===== config.mk =====
export PLATFORM = ihp-sg13g2
export DESIGN_NAME = mem_arb_flat
export DESIGN_NICKNAME = d
export VERILOG_FILES = /design/src/rtl/mem_arb_if.sv /design/src/rtl/mem_arb.sv /design/src/flat_wrapper.sv
export SDC_FILE = /design/constraint.sdc
export NUM_CORES = 1
export LEC_CHECK = 0
export ABC_CLOCK_PERIOD_IN_PS = 3400
export BUFFER_PORTS_ARGS = -buffer_cell sg13g2_buf_2
export CAP_MARGIN = 20
export CELL_PAD_IN_SITES_DETAIL_PLACEMENT = 1
export CELL_PAD_IN_SITES_GLOBAL_PLACEMENT = 2
export CORE_MARGIN = 22
export CORE_UTILIZATION = 14
export CTS_CLUSTER_DIAMETER = 40
export DETAILED_ROUTE_END_ITERATION = 12
export PLACE_DENSITY_LB_ADDON = 0.2
export SYNTH_ARGS = -nofsm -noshare
export SYNTH_HDL_FRONTEND = slang
export SYNTH_SLANG_ARGS = --single-unit

===== constraint.sdc =====
create_clock -name clk -period 3.4 [get_ports clk]
set_input_delay 0.34 -clock clk [delete_from_list [all_inputs] [get_ports clk]]
set_output_delay 0.34 -clock clk [all_outputs]
set_load 0.05 [all_outputs]

===== src/rtl/mem_arb_if.sv =====
// mem_arb_if: core instruction/data ports and the shared memory bus around mem_arb.
// slave is the arbiter's view, master is the surrounding core/memory view.
interface mem_arb_if #(parameter int AW = 64);
   logic [AW-1:0] im_req_addr;
   logic          im_req_valid;
   logic          im_req_ready;
   logic [63:0]   im_resp_rdata;
   logic          im_resp_valid;
   logic          im_invalidate_req;
   logic          im_invalidate_resp;
   logic [AW-1:0] dm_req_addr;
   logic [63:0]   dm_req_wdata;
   logic [7:0]    dm_req_wmask;
   logic          dm_req_wen;
   logic          dm_req_valid;
   logic          dm_req_ready;
   logic [63:0]   dm_resp_rdata;
   logic          dm_resp_valid;
   logic [AW-1:0] bus_req_addr;
   logic [63:0]   bus_req_wdata;
   logic [7:0]    bus_req_wmask;
   logic          bus_req_wen;
   logic          bus_req_valid;
   logic          bus_req_ready;
   logic [63:0]   bus_resp_rdata;
   logic          bus_resp_valid;
   modport slave (
      input  im_req_addr, im_req_valid, im_invalidate_req,
      input  dm_req_addr, dm_req_wdata, dm_req_wmask, dm_req_wen, dm_req_valid,
      input  bus_req_ready, bus_resp_rdata, bus_resp_valid,
      output im_req_ready, im_resp_rdata, im_resp_valid, im_invalidate_resp,
      output dm_req_ready, dm_resp_rdata, dm_resp_valid,
      output bus_req_addr, bus_req_wdata, bus_req_wmask, bus_req_wen, bus_req_valid
   );
   modport master (
      output im_req_addr, im_req_valid, im_invalidate_req,
      output dm_req_addr, dm_req_wdata, dm_req_wmask, dm_req_wen, dm_req_valid,
      output bus_req_ready, bus_resp_rdata, bus_resp_valid,
      input  im_req_ready, im_resp_rdata, im_resp_valid, im_invalidate_resp,
      input  dm_req_ready, dm_resp_rdata, dm_resp_valid,
      input  bus_req_addr, bus_req_wdata, bus_req_wmask, bus_req_wen, bus_req_valid
   );
endinterface


===== src/rtl/mem_arb.sv =====
// mem_arb: im/dm to shared memory bus arbiter with in-order response routing and im invalidate handshake.
// MEM_ARB_DM_PRIORITY_EN selects fixed dm priority instead of round-robin.
module mem_arb #(
   parameter int OUTSTANDING = 2,
   parameter int AW = 64
) (
   input logic      clk,
   input logic      rst,
   mem_arb_if.slave io
);
   localparam int CW = $clog2(OUTSTANDING + 1);
   typedef enum logic [1:0] {IDLE, DRAIN, ACK} inv_t;
   inv_t state, state_nxt;
   logic [OUTSTANDING-1:0] tags, tags_nxt;
   logic [CW-1:0] count, im_cnt;
   logic lock, lock_dm, grant_dm, im_v, cand_v, full, push, pop, inv_block;
`ifndef MEM_ARB_DM_PRIORITY_EN
   logic rr_dm;
`endif
   assign full = count == CW'(OUTSTANDING);
   assign pop = io.bus_resp_valid && count != '0;
   assign im_v = io.im_req_valid && !inv_block;
`ifdef MEM_ARB_DM_PRIORITY_EN
   assign grant_dm = lock ? lock_dm : io.dm_req_valid;
`else
   assign grant_dm = lock ? lock_dm : io.dm_req_valid && (!im_v || rr_dm);
`endif
   assign cand_v = grant_dm ? io.dm_req_valid : im_v;
   assign push = io.bus_req_valid && io.bus_req_ready;
   // Outputs are forced low while reset is asserted, independent of the inputs.
   assign io.bus_req_valid = rst && cand_v && !full;
   assign io.bus_req_addr = !rst ? '0 : grant_dm ? io.dm_req_addr : io.im_req_addr;
   assign io.bus_req_wdata = rst && grant_dm ? io.dm_req_wdata : '0;
   assign io.bus_req_wmask = rst && grant_dm ? io.dm_req_wmask : '0;
   assign io.bus_req_wen = rst && grant_dm && io.dm_req_wen;
   assign io.im_req_ready = rst && !grant_dm && io.bus_req_ready && !full && !inv_block;
   assign io.dm_req_ready = rst && grant_dm && io.bus_req_ready && !full;
   assign io.im_resp_valid = pop && !tags[0];
   assign io.dm_resp_valid = pop && tags[0];
   assign io.im_resp_rdata = rst ? io.bus_resp_rdata : '0;
   assign io.dm_resp_rdata = rst ? io.bus_resp_rdata : '0;
   // Head of the tag FIFO lives at bit 0; a pop shifts, a push lands after the last live entry.
   always_comb begin
      tags_nxt = pop ? tags >> 1 : tags;
      for (int i = 0; i < OUTSTANDING; i++)
         if (push && CW'(i) == count - CW'(pop)) tags_nxt[i] = grant_dm;
   end
   always_ff @(posedge clk or negedge rst)
      if (!rst) begin
         tags <= '0;
         count <= '0;
         im_cnt <= '0;
         lock <= 1'b0;
         lock_dm <= 1'b0;
      end else begin
         tags <= tags_nxt;
         count <= count + CW'(push) - CW'(pop);
         im_cnt <= im_cnt + CW'(push && !grant_dm) - CW'(pop && !tags[0]);
         if (push) lock <= 1'b0;
         else if (io.bus_req_valid) begin
            lock <= 1'b1;
            lock_dm <= grant_dm;
         end
      end
`ifndef MEM_ARB_DM_PRIORITY_EN
   always_ff @(posedge clk or negedge rst)
      if (!rst) rr_dm <= 1'b0;
      else if (push) rr_dm <= !grant_dm;
`endif
   always_ff @(posedge clk or negedge rst)
      if (!rst) state <= IDLE;
      else state <= state_nxt;
   always_comb
      state_nxt = state == ACK ? IDLE :
                  (state == DRAIN || io.im_invalidate_req) ? (im_cnt == '0 ? ACK : DRAIN) : IDLE;
   // im is blocked from the first cycle the invalidate request is seen until the ack has gone out.
   always_comb begin
      inv_block = state != IDLE || io.im_invalidate_req;
      io.im_invalidate_resp = state == ACK;
   end
endmodule


===== src/flat_wrapper.sv =====
// flat-port wrapper written by rule: the top's interface ports become plain ports
module mem_arb_flat 
#(
   parameter int OUTSTANDING = 2,
   parameter int AW = 64
)
  (clk, rst, io_im_req_addr, io_im_req_valid, io_im_invalidate_req, io_dm_req_addr, io_dm_req_wdata, io_dm_req_wmask, io_dm_req_wen, io_dm_req_valid, io_bus_req_ready, io_bus_resp_rdata, io_bus_resp_valid, io_im_req_ready, io_im_resp_rdata, io_im_resp_valid, io_im_invalidate_resp, io_dm_req_ready, io_dm_resp_rdata, io_dm_resp_valid, io_bus_req_addr, io_bus_req_wdata, io_bus_req_wmask, io_bus_req_wen, io_bus_req_valid);
  mem_arb_if #(.AW(AW)) io_i ();
  input logic clk;
  input logic rst;
  input wire logic [$bits(io_i.im_req_addr)-1:0] io_im_req_addr;
  input wire logic [$bits(io_i.im_req_valid)-1:0] io_im_req_valid;
  input wire logic [$bits(io_i.im_invalidate_req)-1:0] io_im_invalidate_req;
  input wire logic [$bits(io_i.dm_req_addr)-1:0] io_dm_req_addr;
  input wire logic [$bits(io_i.dm_req_wdata)-1:0] io_dm_req_wdata;
  input wire logic [$bits(io_i.dm_req_wmask)-1:0] io_dm_req_wmask;
  input wire logic [$bits(io_i.dm_req_wen)-1:0] io_dm_req_wen;
  input wire logic [$bits(io_i.dm_req_valid)-1:0] io_dm_req_valid;
  input wire logic [$bits(io_i.bus_req_ready)-1:0] io_bus_req_ready;
  input wire logic [$bits(io_i.bus_resp_rdata)-1:0] io_bus_resp_rdata;
  input wire logic [$bits(io_i.bus_resp_valid)-1:0] io_bus_resp_valid;
  output wire logic [$bits(io_i.im_req_ready)-1:0] io_im_req_ready;
  output wire logic [$bits(io_i.im_resp_rdata)-1:0] io_im_resp_rdata;
  output wire logic [$bits(io_i.im_resp_valid)-1:0] io_im_resp_valid;
  output wire logic [$bits(io_i.im_invalidate_resp)-1:0] io_im_invalidate_resp;
  output wire logic [$bits(io_i.dm_req_ready)-1:0] io_dm_req_ready;
  output wire logic [$bits(io_i.dm_resp_rdata)-1:0] io_dm_resp_rdata;
  output wire logic [$bits(io_i.dm_resp_valid)-1:0] io_dm_resp_valid;
  output wire logic [$bits(io_i.bus_req_addr)-1:0] io_bus_req_addr;
  output wire logic [$bits(io_i.bus_req_wdata)-1:0] io_bus_req_wdata;
  output wire logic [$bits(io_i.bus_req_wmask)-1:0] io_bus_req_wmask;
  output wire logic [$bits(io_i.bus_req_wen)-1:0] io_bus_req_wen;
  output wire logic [$bits(io_i.bus_req_valid)-1:0] io_bus_req_valid;
  assign io_i.im_req_addr = io_im_req_addr;
  assign io_i.im_req_valid = io_im_req_valid;
  assign io_i.im_invalidate_req = io_im_invalidate_req;
  assign io_i.dm_req_addr = io_dm_req_addr;
  assign io_i.dm_req_wdata = io_dm_req_wdata;
  assign io_i.dm_req_wmask = io_dm_req_wmask;
  assign io_i.dm_req_wen = io_dm_req_wen;
  assign io_i.dm_req_valid = io_dm_req_valid;
  assign io_i.bus_req_ready = io_bus_req_ready;
  assign io_i.bus_resp_rdata = io_bus_resp_rdata;
  assign io_i.bus_resp_valid = io_bus_resp_valid;
  assign io_im_req_ready = io_i.im_req_ready;
  assign io_im_resp_rdata = io_i.im_resp_rdata;
  assign io_im_resp_valid = io_i.im_resp_valid;
  assign io_im_invalidate_resp = io_i.im_invalidate_resp;
  assign io_dm_req_ready = io_i.dm_req_ready;
  assign io_dm_resp_rdata = io_i.dm_resp_rdata;
  assign io_dm_resp_valid = io_i.dm_resp_valid;
  assign io_bus_req_addr = io_i.bus_req_addr;
  assign io_bus_req_wdata = io_i.bus_req_wdata;
  assign io_bus_req_wmask = io_i.bus_req_wmask;
  assign io_bus_req_wen = io_i.bus_req_wen;
  assign io_bus_req_valid = io_i.bus_req_valid;
  mem_arb #(.OUTSTANDING(OUTSTANDING), .AW(AW)) u_core (.clk(clk), .rst(rst), .io(io_i));
endmodule

==> qor.yml, run 1 <==
final_layout:
  multi_input_area_sq_um: 3582
  antennaDiodeCount: 0
  area_growth_pct: 90.05
  num-nets-final: 1215
  drive_gt1_frac: 0.5796
  fin_util: 0.2720
  fill_cells: 2792
  regArea_sq_um: 538.9
  final_area_sq_um: 9527
timing:
  drv_fanout: 0
  post-route-min-period_ns: 2.317
  holdWs_ns: 0.3366
  worst_pin_slew_ns: 0.3748
  clock_skew_ns: 0.002850
  slew-limit-headroom: 0.8505
  hold_viol: 0
  min_period_over_period: 0.6815
  rsz0062_at_grt: "false"
  tns_ns: 0
  clock.fmax_mhz: 431.6
  finalMaxSlewViolations: 0
  setup_viol: 0
clock_tree:
  clock_latency_ns: 0.13
  cts_sinks: 11
  cts_tree: "built"
  post-cts-setup-buffers: 0
  cts_buffer_depth: 2
  ctsRootBufferMaster: "buf_8"
  postCtsHoldBufs: 0
  cts_resized: 0
  cts_buffers: 3
  clk_pin_slew_worst_paths_ns: 0.03
  cts-htree-levels: 1
synthesis:
  synth_nets: 718
  syn_inst: 446
  avgSynthCellArea_sq_um: 11.24
  syn_area_sq_um: 5013
  synth_top_area_share: 0.3637
  yosys-top-cells-area: "and2_1, mux2_1, buf_1"
  yosysSeqAreaShare: 0.1075
  ys_ff_latch: 11
  synth_top_area_cell: "and2_1"
  synth_common_cells: "and2_1, buf_1, mux2_1"
  synth.distinct_cells: 24
  yosysWarnings: 1
  synth.most_common_cell: "and2_1"
  synth_ff_type: "dfrbpq_1"
global_route:
  grt_pass1_wl_microns: 44760
  antenna_found_initial: 0
  grt_max_degree: 9
  grt-ovfl-total: 0
  first_global_vias: 4850
  grt_usage: 0.07741
worst_setup_path:
  path_delay_family: "buffers and inverters"
  end_kind: "output port"
  max_stage_delay_ns: 0.27
  arrival_ns: 1.98
  crit_end: "io_bus_req_addr[18]"
  crit_chain: "buf_2, nor3_2, nand4_1, nand2_1, buf_1, buf_1, buf_1, mux2_1, and2_1, buf_2"
  crit_top_cell: "buf_1"
  path_depth: 10
  critPathLaunchType: "input pin"
  worst-path-buf-inv: 5
  critPathKind: "input pin to output port"
  r2r_start: "u_core.state[0]"
  required_ns: 3.06
  cp_max_fo: 8
  rr_worst_depth: 6
  regToRegEndpoint: "u_core.im_cnt[1]"
  crit_path_start: "io_im_invalidate_req"
  cp_slowest_cell: "buf_1"
  reg2reg_slack_ns: 1.82
power_and_ir_drop:
  leakagePower_uw: 1.573
  ir_drop_v: 0.002662
  switching_share: 0.5348
  power_density_nw_per_um2: 237.8
  power_switching_uw: 1212
  combinationalPowerShare: 0.831
  p_int_uw: 1052
  power_frac_seq: 0.125
  clock_power_share: 0.045
detailed_routing:
  drc: 0
  drtIter0Drc: 173
  routedWlPerCell_microns: 36.28
  antenna_left: 0
  num_vias: 4378
  drt-total-wl_microns: 34180
  routed_via_density: 4.648
  firstDrtPassIters: 4
floorplanning:
  tap-cell-count: 0
  row_count: 49
  fp.dieH_microns: 233.2
  ioPinCount: 543
  die_x_microns: 233.2
  design.die.area_sq_um: 54400
  core_area_sq_um: 35030
  initial_core_util: 0.1431
place:
  dpl-instance-area_sq_um: 9451
  dp_hpwl_microns: 31960
  port_buffers: 542
  place_congestion: 0.6729
hold_path:
  hold_path_depth: 2
  hold_path.class: "register to register"
status:
  status: "complete, no violations"
job:
  drv_cap: 0
## tightest hold or removal path, stage by stage (launching register included)
cell,delay [ns]
dfrbpq_1,0.20
nor2_1,0.07
nor2_1,0.03
## worst min-delay path by stage
stage	startpoint	to	slack (ns)
after floorplan	u_core.rr_dm	u_core.rr_dm	0.28
after global placement	u_core.lock_dm	u_core.lock_dm	0.33
after detailed placement	u_core.lock_dm	u_core.lock_dm	0.33
after CTS	u_core.lock_dm	u_core.lock_dm	0.34
after global routing	u_core.lock_dm	u_core.lock_dm	0.35
final	u_core.lock	u_core.lock	0.34
## flip-flops by register name, indices dropped and copies added (netlist names)
register,count
u_core.rr_dm,1
u_core.count,2
u_core.tags,2
u_core.lock,1
u_core.state,2
u_core.im_cnt,2
u_core.lock_dm,1
## final cells by class
class,count,share of cell area
multi-input combinational,325,0.3759
clock inverter,1,0.0005713
sequential,11,0.05656
clock buffer,3,0.007427
timing repair buffer,590,0.5527
inverter,12,0.006856
## cells in the final DEF, fill, tap and decap left out
master / n
a21o_1: 2
a21oi_1: 6
a221oi_1: 3
and2_1: 201
and3_1: 3
buf_1: 48
buf_2: 542
buf_8: 3
dfrbpq_1: 11
inv_1: 13
mux2_1: 66
nand2_1: 9
nand2b_1: 3
nand3_1: 5
nand3b_1: 2
nand4_1: 1
nor2_1: 7
nor2b_1: 6
nor3_2: 1
nor4_1: 1
o21ai_1: 7
xnor2_1: 2
## through the flow
step	worst slack (ns)	power, uW	std cells
after floorplan	1.695	1699	446
after global placement	1.096	2196	938
after detailed placement	1.007	2184	938
after CTS	1.003	2290	942
after global routing	0.8684	2394	942
final	1.083	2265	942
## power groups by stage
stage | registers, uW | clock network (uW) | logic [uW]
2_1_floorplan | 273 | 0 | 1430
3_3_place_gp | 287 | 0 | 1910
3_5_place_dp | 285 | 0 | 1900
4_1_cts | 283 | 102 | 1900
5_1_grt | 288 | 107 | 2000
6_report | 283 | 101 | 1880
## per-layer routing
| layer | routed length [microns] | up-vias | global-route usage | share of wire |
|---|---|---|---|---|
| Metal1 | - | 2350 | - | - |
| Metal2 | 16380 | 2006 | 0.1686 | 0.48 |
| Metal3 | 17640 | 22 | 0.1429 | 0.52 |
| Metal4 | 155 | 0 | 0 | 0.0045 |
| Metal5 | 0 | - | 0 | 0 |
## cell families after synthesis
kind of cell	Yosys count	synth area share
AO/OA/AOI/OAI	18	0.03728
XOR/XNOR	2	0.005791
buffers and inverters	110	0.1781
flip-flops	11	0.1075
multiplexers	66	0.2389
AND/OR/NAND/NOR	239	0.4325
(Power assumes the default switching activity.)
==> run 2, diff against run 1 <==
--- a/config.mk
+++ b/config.mk
@@ -5,13 +5,13 @@
 export SDC_FILE = /design/constraint.sdc
 export NUM_CORES = 1
 export LEC_CHECK = 0
-export ABC_CLOCK_PERIOD_IN_PS = 3400
+export ABC_CLOCK_PERIOD_IN_PS = 2150
 export BUFFER_PORTS_ARGS = -buffer_cell sg13g2_buf_2
 export CAP_MARGIN = 20
 export CELL_PAD_IN_SITES_DETAIL_PLACEMENT = 1
 export CELL_PAD_IN_SITES_GLOBAL_PLACEMENT = 2
 export CORE_MARGIN = 22
-export CORE_UTILIZATION = 14
+export CORE_UTILIZATION = 13
 export CTS_CLUSTER_DIAMETER = 40
 export DETAILED_ROUTE_END_ITERATION = 12
 export PLACE_DENSITY_LB_ADDON = 0.2
==> constraint.sdc (replaced) <==
create_clock -name clk -period 2.15 [get_ports clk]
set_input_delay 0.215 -clock clk [delete_from_list [all_inputs] [get_ports clk]]
set_output_delay 0.215 -clock clk [all_outputs]
set_load 0.05 [all_outputs]
==> run 2 against run 1 <==
Net effect: power up 61%; highest routed layer unchanged; sequential power up 56%; largest power group unchanged; critical path depth down 1; setup slack worse by 0.81 ns; combinational power up 62%; hold slack worse by 0.022 ns; register-to-register slack worse by 1.2 ns; final cell count up 0.53%; core utilization down 1.8 points.
==> qor.yml, run 2 (synthesis gave the netlist of run 1 again) <==
status:
  status: "complete, no violations"
clock_tree:
  cts_buffer_depth: 2  # unchanged
  postCtsHoldBufs: 0  # unchanged
  cts-htree-levels: 1  # unchanged
  post-cts-setup-buffers: 0  # unchanged
  clock_latency_ns: 0.13  # about the same
  cts_buffers: 3  # unchanged
  clk_pin_slew_worst_paths_ns: 0.03  # about the same
  cts_sinks: 11  # unchanged
  ctsRootBufferMaster: "buf_8"
  cts_resized: 0  # unchanged
  cts_tree: "built"
floorplanning:
  core_area_sq_um: 37750  # +7.8%
  row_count: 51  # +4.1%
  design.die.area_sq_um: 57780  # +6.2%
  fp.dieH_microns: 240.4  # +3.1%
  die_x_microns: 240.4  # +3.1%
  tap-cell-count: 0  # unchanged
  initial_core_util: 0.1328  # -0.01033
  ioPinCount: 543  # unchanged
timing:
  post-route-min-period_ns: 1.877
  holdWs_ns: 0.3150  # -0.02165 ns
  hold_viol: 0  # unchanged
  finalMaxSlewViolations: 0  # unchanged
  rsz0062_at_grt: "false"
  clock_skew_ns: 0.0008153  # -0.002035 ns
  min_period_over_period: 0.8731
  drv_fanout: 0  # unchanged
  tns_ns: 0  # unchanged
  slew-limit-headroom: 0.8335  # -0.01701
  worst_pin_slew_ns: 0.4174  # +0.04264 ns
  setup_viol: 0  # unchanged
  clock.fmax_mhz: 532.7
power_and_ir_drop:
  combinationalPowerShare: 0.835  # +0.004
  ir_drop_v: 0.002533  # -4.8%
  power_uw: 3645  # +61%
  clock_power_share: 0.044  # about the same
  power_switching_uw: 1938  # +60%
  switching_share: 0.5318  # -0.002984
  leakagePower_uw: 1.729  # +9.9%
  power_frac_seq: 0.121  # -0.004
  power_density_nw_per_um2: 380.0  # +60%
  p_int_uw: 1705  # +62%
detailed_routing:
  drtIter0Drc: 108  # -38%
  antenna_left: 0  # unchanged
  routedWlPerCell_microns: 37.16  # +2.4%
  drc: 0  # unchanged
  routed_via_density: 4.696  # +1.0%
  num_vias: 4447  # +1.6%
  firstDrtPassIters: 4  # unchanged
  drt-total-wl_microns: 35190  # +2.9%
final_layout:
  fin_cells: 947  # +0.53%
  drive_gt1_frac: 0.5850  # +0.005387
  antennaDiodeCount: 0  # unchanged
  num-nets-final: 1220  # +0.41%
  area_growth_pct: 91.35
  layout_common_cells: "buf_2, and2_1, mux2_1"
  final_common_cell: "buf_2"
  fin_util: 0.2541  # -0.01790
worst_setup_path:
  arrival_ns: 1.66  # -0.32 ns
  critPathLaunchType: "register"
  required_ns: 1.93  # -1.13 ns
  end_kind: "output port"
  reg2reg_slack_ns: 0.67  # -1.15 ns
  critPathKind: "register to output port"
  cp_max_fo: 8  # unchanged
place:
  port_buffers: 542  # unchanged
  dp_hpwl_microns: 33000  # +3.2%
  placed_cells: 943  # +0.53%
  place_congestion: 0.6591  # -2.1%
global_route:
  grt_max_degree: 9  # unchanged
  first_global_vias: 4773  # -1.6%
  grt_pass1_wl_microns: 45710  # +2.1%
  grt_usage: 0.07448  # -0.002931
  grt-ovfl-total: 0  # unchanged
  antenna_found_initial: 0  # unchanged
job:
  drv_cap: 0  # unchanged
hold_path:
  hold_path.class: "register to register"
[run 2: changes by cell type in the layout (fill, tap and decap cells not counted), sizes merged]
cell,delta
buf,+5
[run 2: path summary, 6_finish.rpt]
check,start,endpoint,depth (start not counted)
max,u_core.lock,io_bus_req_wdata[48],9
min,u_core.rr_dm,u_core.rr_dm,2
max reg2reg,u_core.state[0],u_core.tags[0],6
min reg2reg,u_core.rr_dm,u_core.rr_dm,2
max in group asynchronous,rst,u_core.tags[0],3
min in group asynchronous,rst,u_core.state[1],2
[run 2: through the flow]
step	worst slack (ns)	instance area, sq um
after floorplan	0.5696	5013
after global placement	0.3427	9517
after detailed placement	0.3030	9517
after CTS	0.2539	9593
after global routing	0.07767	9593
final	0.2729	9593
[run 2: worst max-delay path, stage by stage (launching register included)]
cell and delay [ns]:
dfrbpq_1 0.21, nand2_1 0.10, o21ai_1 0.09, nand2_1 0.27, nor2b_1 0.16, buf_2 0.15, buf_1 0.13, buf_1 0.16
and2_1 0.12, buf_2 0.15
[run 2: routing by layer]
| layer | track usage | wire [microns] |
|---|---|---|
| Metal2 | 0.1587 | 16370 |
| Metal3 | 0.1404 | 18640 |
| Metal4 | 0 | 183 |
| Metal5 | 0 | 0 |
[run 2: final cells by class]
class | instances | area [sq um]
clock inverters | 1 | 5.443
inverters | 12 | 65.32
multi-input cells | 325 | 3582
clock buffers | 3 | 70.76
fillers | 3042 | 28160
flip-flops and latches | 11 | 538.9
repair buffers | 595 | 5331
[run 2: power by group through the flow]
| stage | sequential, uW | clock, uW | combinational (uW) |
|---|---|---|---|
| finish | 442 | 160 | 3040 |
| detailed placement | 444 | 0 | 3070 |
| global route | 453 | 170 | 3240 |
| floorplan | 432 | 0 | 2250 |
| global placement | 444 | 0 | 3100 |
| CTS | 442 | 161 | 3080 |
==> run 3, diff against run 2 <==
--- a/config.mk
+++ b/config.mk
@@ -12,6 +12,7 @@
 export CELL_PAD_IN_SITES_GLOBAL_PLACEMENT = 2
 export CORE_MARGIN = 22
 export CORE_UTILIZATION = 13
+export CTS_BUF_LIST = sg13g2_buf_16
 export CTS_CLUSTER_DIAMETER = 40
 export DETAILED_ROUTE_END_ITERATION = 12
 export PLACE_DENSITY_LB_ADDON = 0.2
==> run 3 against run 2 <==
Net effect: critical path depth unchanged; clock power up 71%; maximum frequency down 0.27%; non-clock buffer count unchanged; cell area up 0.68%; sequential power about the same; sequential share of layout area about the same; register-to-register slack worse by 0.02 ns; combinational power about the same; setup slack worse by 0.0051 ns; routed wire length up 0.12%; clock skew about the same.
==> qor.yml, run 3 (synthesis gave the netlist of run 1 again) <==
status:
  status: "complete, no violations"
clock_tree:
  cts_buffers: 3  # unchanged
  clk_pin_slew_worst_paths_ns: 0.02  # about the same
  cts_sinks: 11  # unchanged
  cts_resized: 0  # unchanged
  cts_tree: "built"
  post-cts-setup-buffers: 0  # unchanged
  clock_latency_ns: 0.12  # about the same
  postCtsHoldBufs: 0  # unchanged
  cts_buffer_depth: 2  # unchanged
  cts-htree-levels: 1  # unchanged
  ctsRootBufferMaster: "buf_16"
timing:
  drv_fanout: 0  # unchanged
  worst_pin_slew_ns: 0.4393  # +0.02186 ns
  clock_skew_ns: 0.001159  # +0.0003437 ns
  clock.fmax_mhz: 531.3  # -0.27%
  setup_ws_ns: 0.2679  # -0.005054 ns
  hold_viol: 0  # unchanged
  slew-limit-headroom: 0.8248  # -0.008720
  rsz0062_at_grt: "false"
  min_period_over_period: 0.8754  # +0.002351
  setup_viol: 0  # unchanged
  finalMaxSlewViolations: 0  # unchanged
  post-route-min-period_ns: 1.882  # +0.005054 ns
  tns_ns: 0  # unchanged
place:
  place_congestion: 0.6591  # unchanged
  dpl-instance-area_sq_um: 9517  # unchanged
  place_ws_ns: 0.3030  # unchanged
  dp_hpwl_microns: 33000  # unchanged
  port_buffers: 542  # unchanged
worst_setup_path:
  r2r_start: "u_core.state[0]"
  rr_worst_depth: 6  # unchanged
  cp_max_fo: 8  # unchanged
  critPathKind: "register to output port"
  end_kind: "output port"
  crit_chain: "nand2_1, o21ai_1, nand2_1, nor2b_1, buf_2, buf_1, buf_1, and2_1, buf_2"
  max_stage_delay_ns: 0.28  # about the same
  cp_slowest_cell: "nand2_1"
  arrival_ns: 1.67  # about the same
  required_ns: 1.93  # about the same
  crit_path_start: "u_core.lock"
  critPathLaunchType: "register"
hold_path:
  hold_path.class: "register to register"
  hold_path_depth: 2  # unchanged
  min_from: "u_core.rr_dm"
detailed_routing:
  wl_metal2_microns: 16400  # +0.20%
  dr_wl_metal3_microns: 18650  # about the same
  drt-total-wl_microns: 35230  # +0.12%
  num_vias: 4443  # -0.090%
  dr_wl_metal4_microns: 183  # unchanged
  drtIter0Drc: 115  # +6.5%
  antenna_left: 0  # unchanged
  drc: 0  # unchanged
  routedWlPerCell_microns: 37.20  # +0.12%
  firstDrtPassIters: 4  # unchanged
  routed_via_density: 4.692  # about the same
power_and_ir_drop:
  power_uw: 3759  # +3.1%
  ir_drop_v: 0.002792  # +10%
  power_density_nw_per_um2: 389.2  # +2.4%
  leakagePower_uw: 1.726  # -0.15%
floorplanning:
  die_x_microns: 240.4  # unchanged
  ioPinCount: 543  # unchanged
  row_count: 51  # unchanged
  initial_core_util: 0.1328  # unchanged
  design.die.area_sq_um: 57780  # unchanged
  tap-cell-count: 0  # unchanged
  core_area_sq_um: 37750  # unchanged
  fp.dieH_microns: 240.4  # unchanged
job:
  drv_cap: 0  # unchanged
final_layout:
  final_area_sq_um: 9658  # +0.68%
  drive_gt1_frac: 0.5850  # unchanged
  antennaDiodeCount: 0  # unchanged
  final_common_cell: "buf_2"
  area_growth_pct: 92.65
  num-nets-final: 1220  # unchanged
  layout_common_cells: "buf_2, and2_1, mux2_1"
global_route:
  grt_max_degree: 9  # unchanged
  first_global_vias: 4766  # -0.15%
  antenna_found_initial: 0  # unchanged
  grt-ovfl-total: 0  # unchanged
  grt_pass1_wl_microns: 45680  # about the same
  grt_usage: 0.07463  # +0.0001496
==> run 3: stage by stage <==
step | util | hold slack [ns] | instances
6_report | 0.2558 | 0.3131 | 947
3_3_place_gp | 0.2521 | 0.3022 | 943
4_1_cts | 0.2558 | 0.3198 | 947
5_1_grt | 0.2558 | 0.3406 | 947
3_5_place_dp | 0.2521 | 0.3131 | 943
2_1_floorplan | - | 0.2797 | 446
==> run 3: path summary, 6_finish.rpt <==
kind | end | slack (ns)
hold / removal | u_core.rr_dm | 0.31
min in group asynchronous | u_core.state[1] | 0.53
setup / recovery | io_bus_req_wdata[48] | 0.27
hold reg to reg | u_core.rr_dm | 0.31
setup reg to reg | u_core.tags[0] | 0.65
max in group asynchronous | u_core.tags[0] | 1.38
==> run 3: cell type report <==
cell class,count,area [sq um]
clock inverters,1,5.443
clock buffers,3,136.1
inverters,12,65.32
repair buffers,595,5331
flip-flops and latches,11,538.9
multi-input cells,325,3582
fillers,3039,28100
==> run 3: critical path: cells and delay by family, from the launching register on <==
family                 cells  cell delay, ns
AND/OR/NAND/NOR            4            0.66
buffers and inverters      4            0.59
flip-flops                 1            0.20
AO/OA/AOI/OAI              1            0.09
==> run 3: metal layers <==
layer	GRT usage	share of wire
Metal2	0.1591	0.47
Metal3	0.1405	0.53
Metal4	0	0.0052
Metal5	0	0
==> run 3: power breakdown <==
part / total (uW) / internal [uW] / switching (uW)
sequential: 443 / 399 / 43.7
combinational: 3040 / 1200 / 1840
clock: 273 / 204 / 66.9
total: 3760 / 1810 / 1950
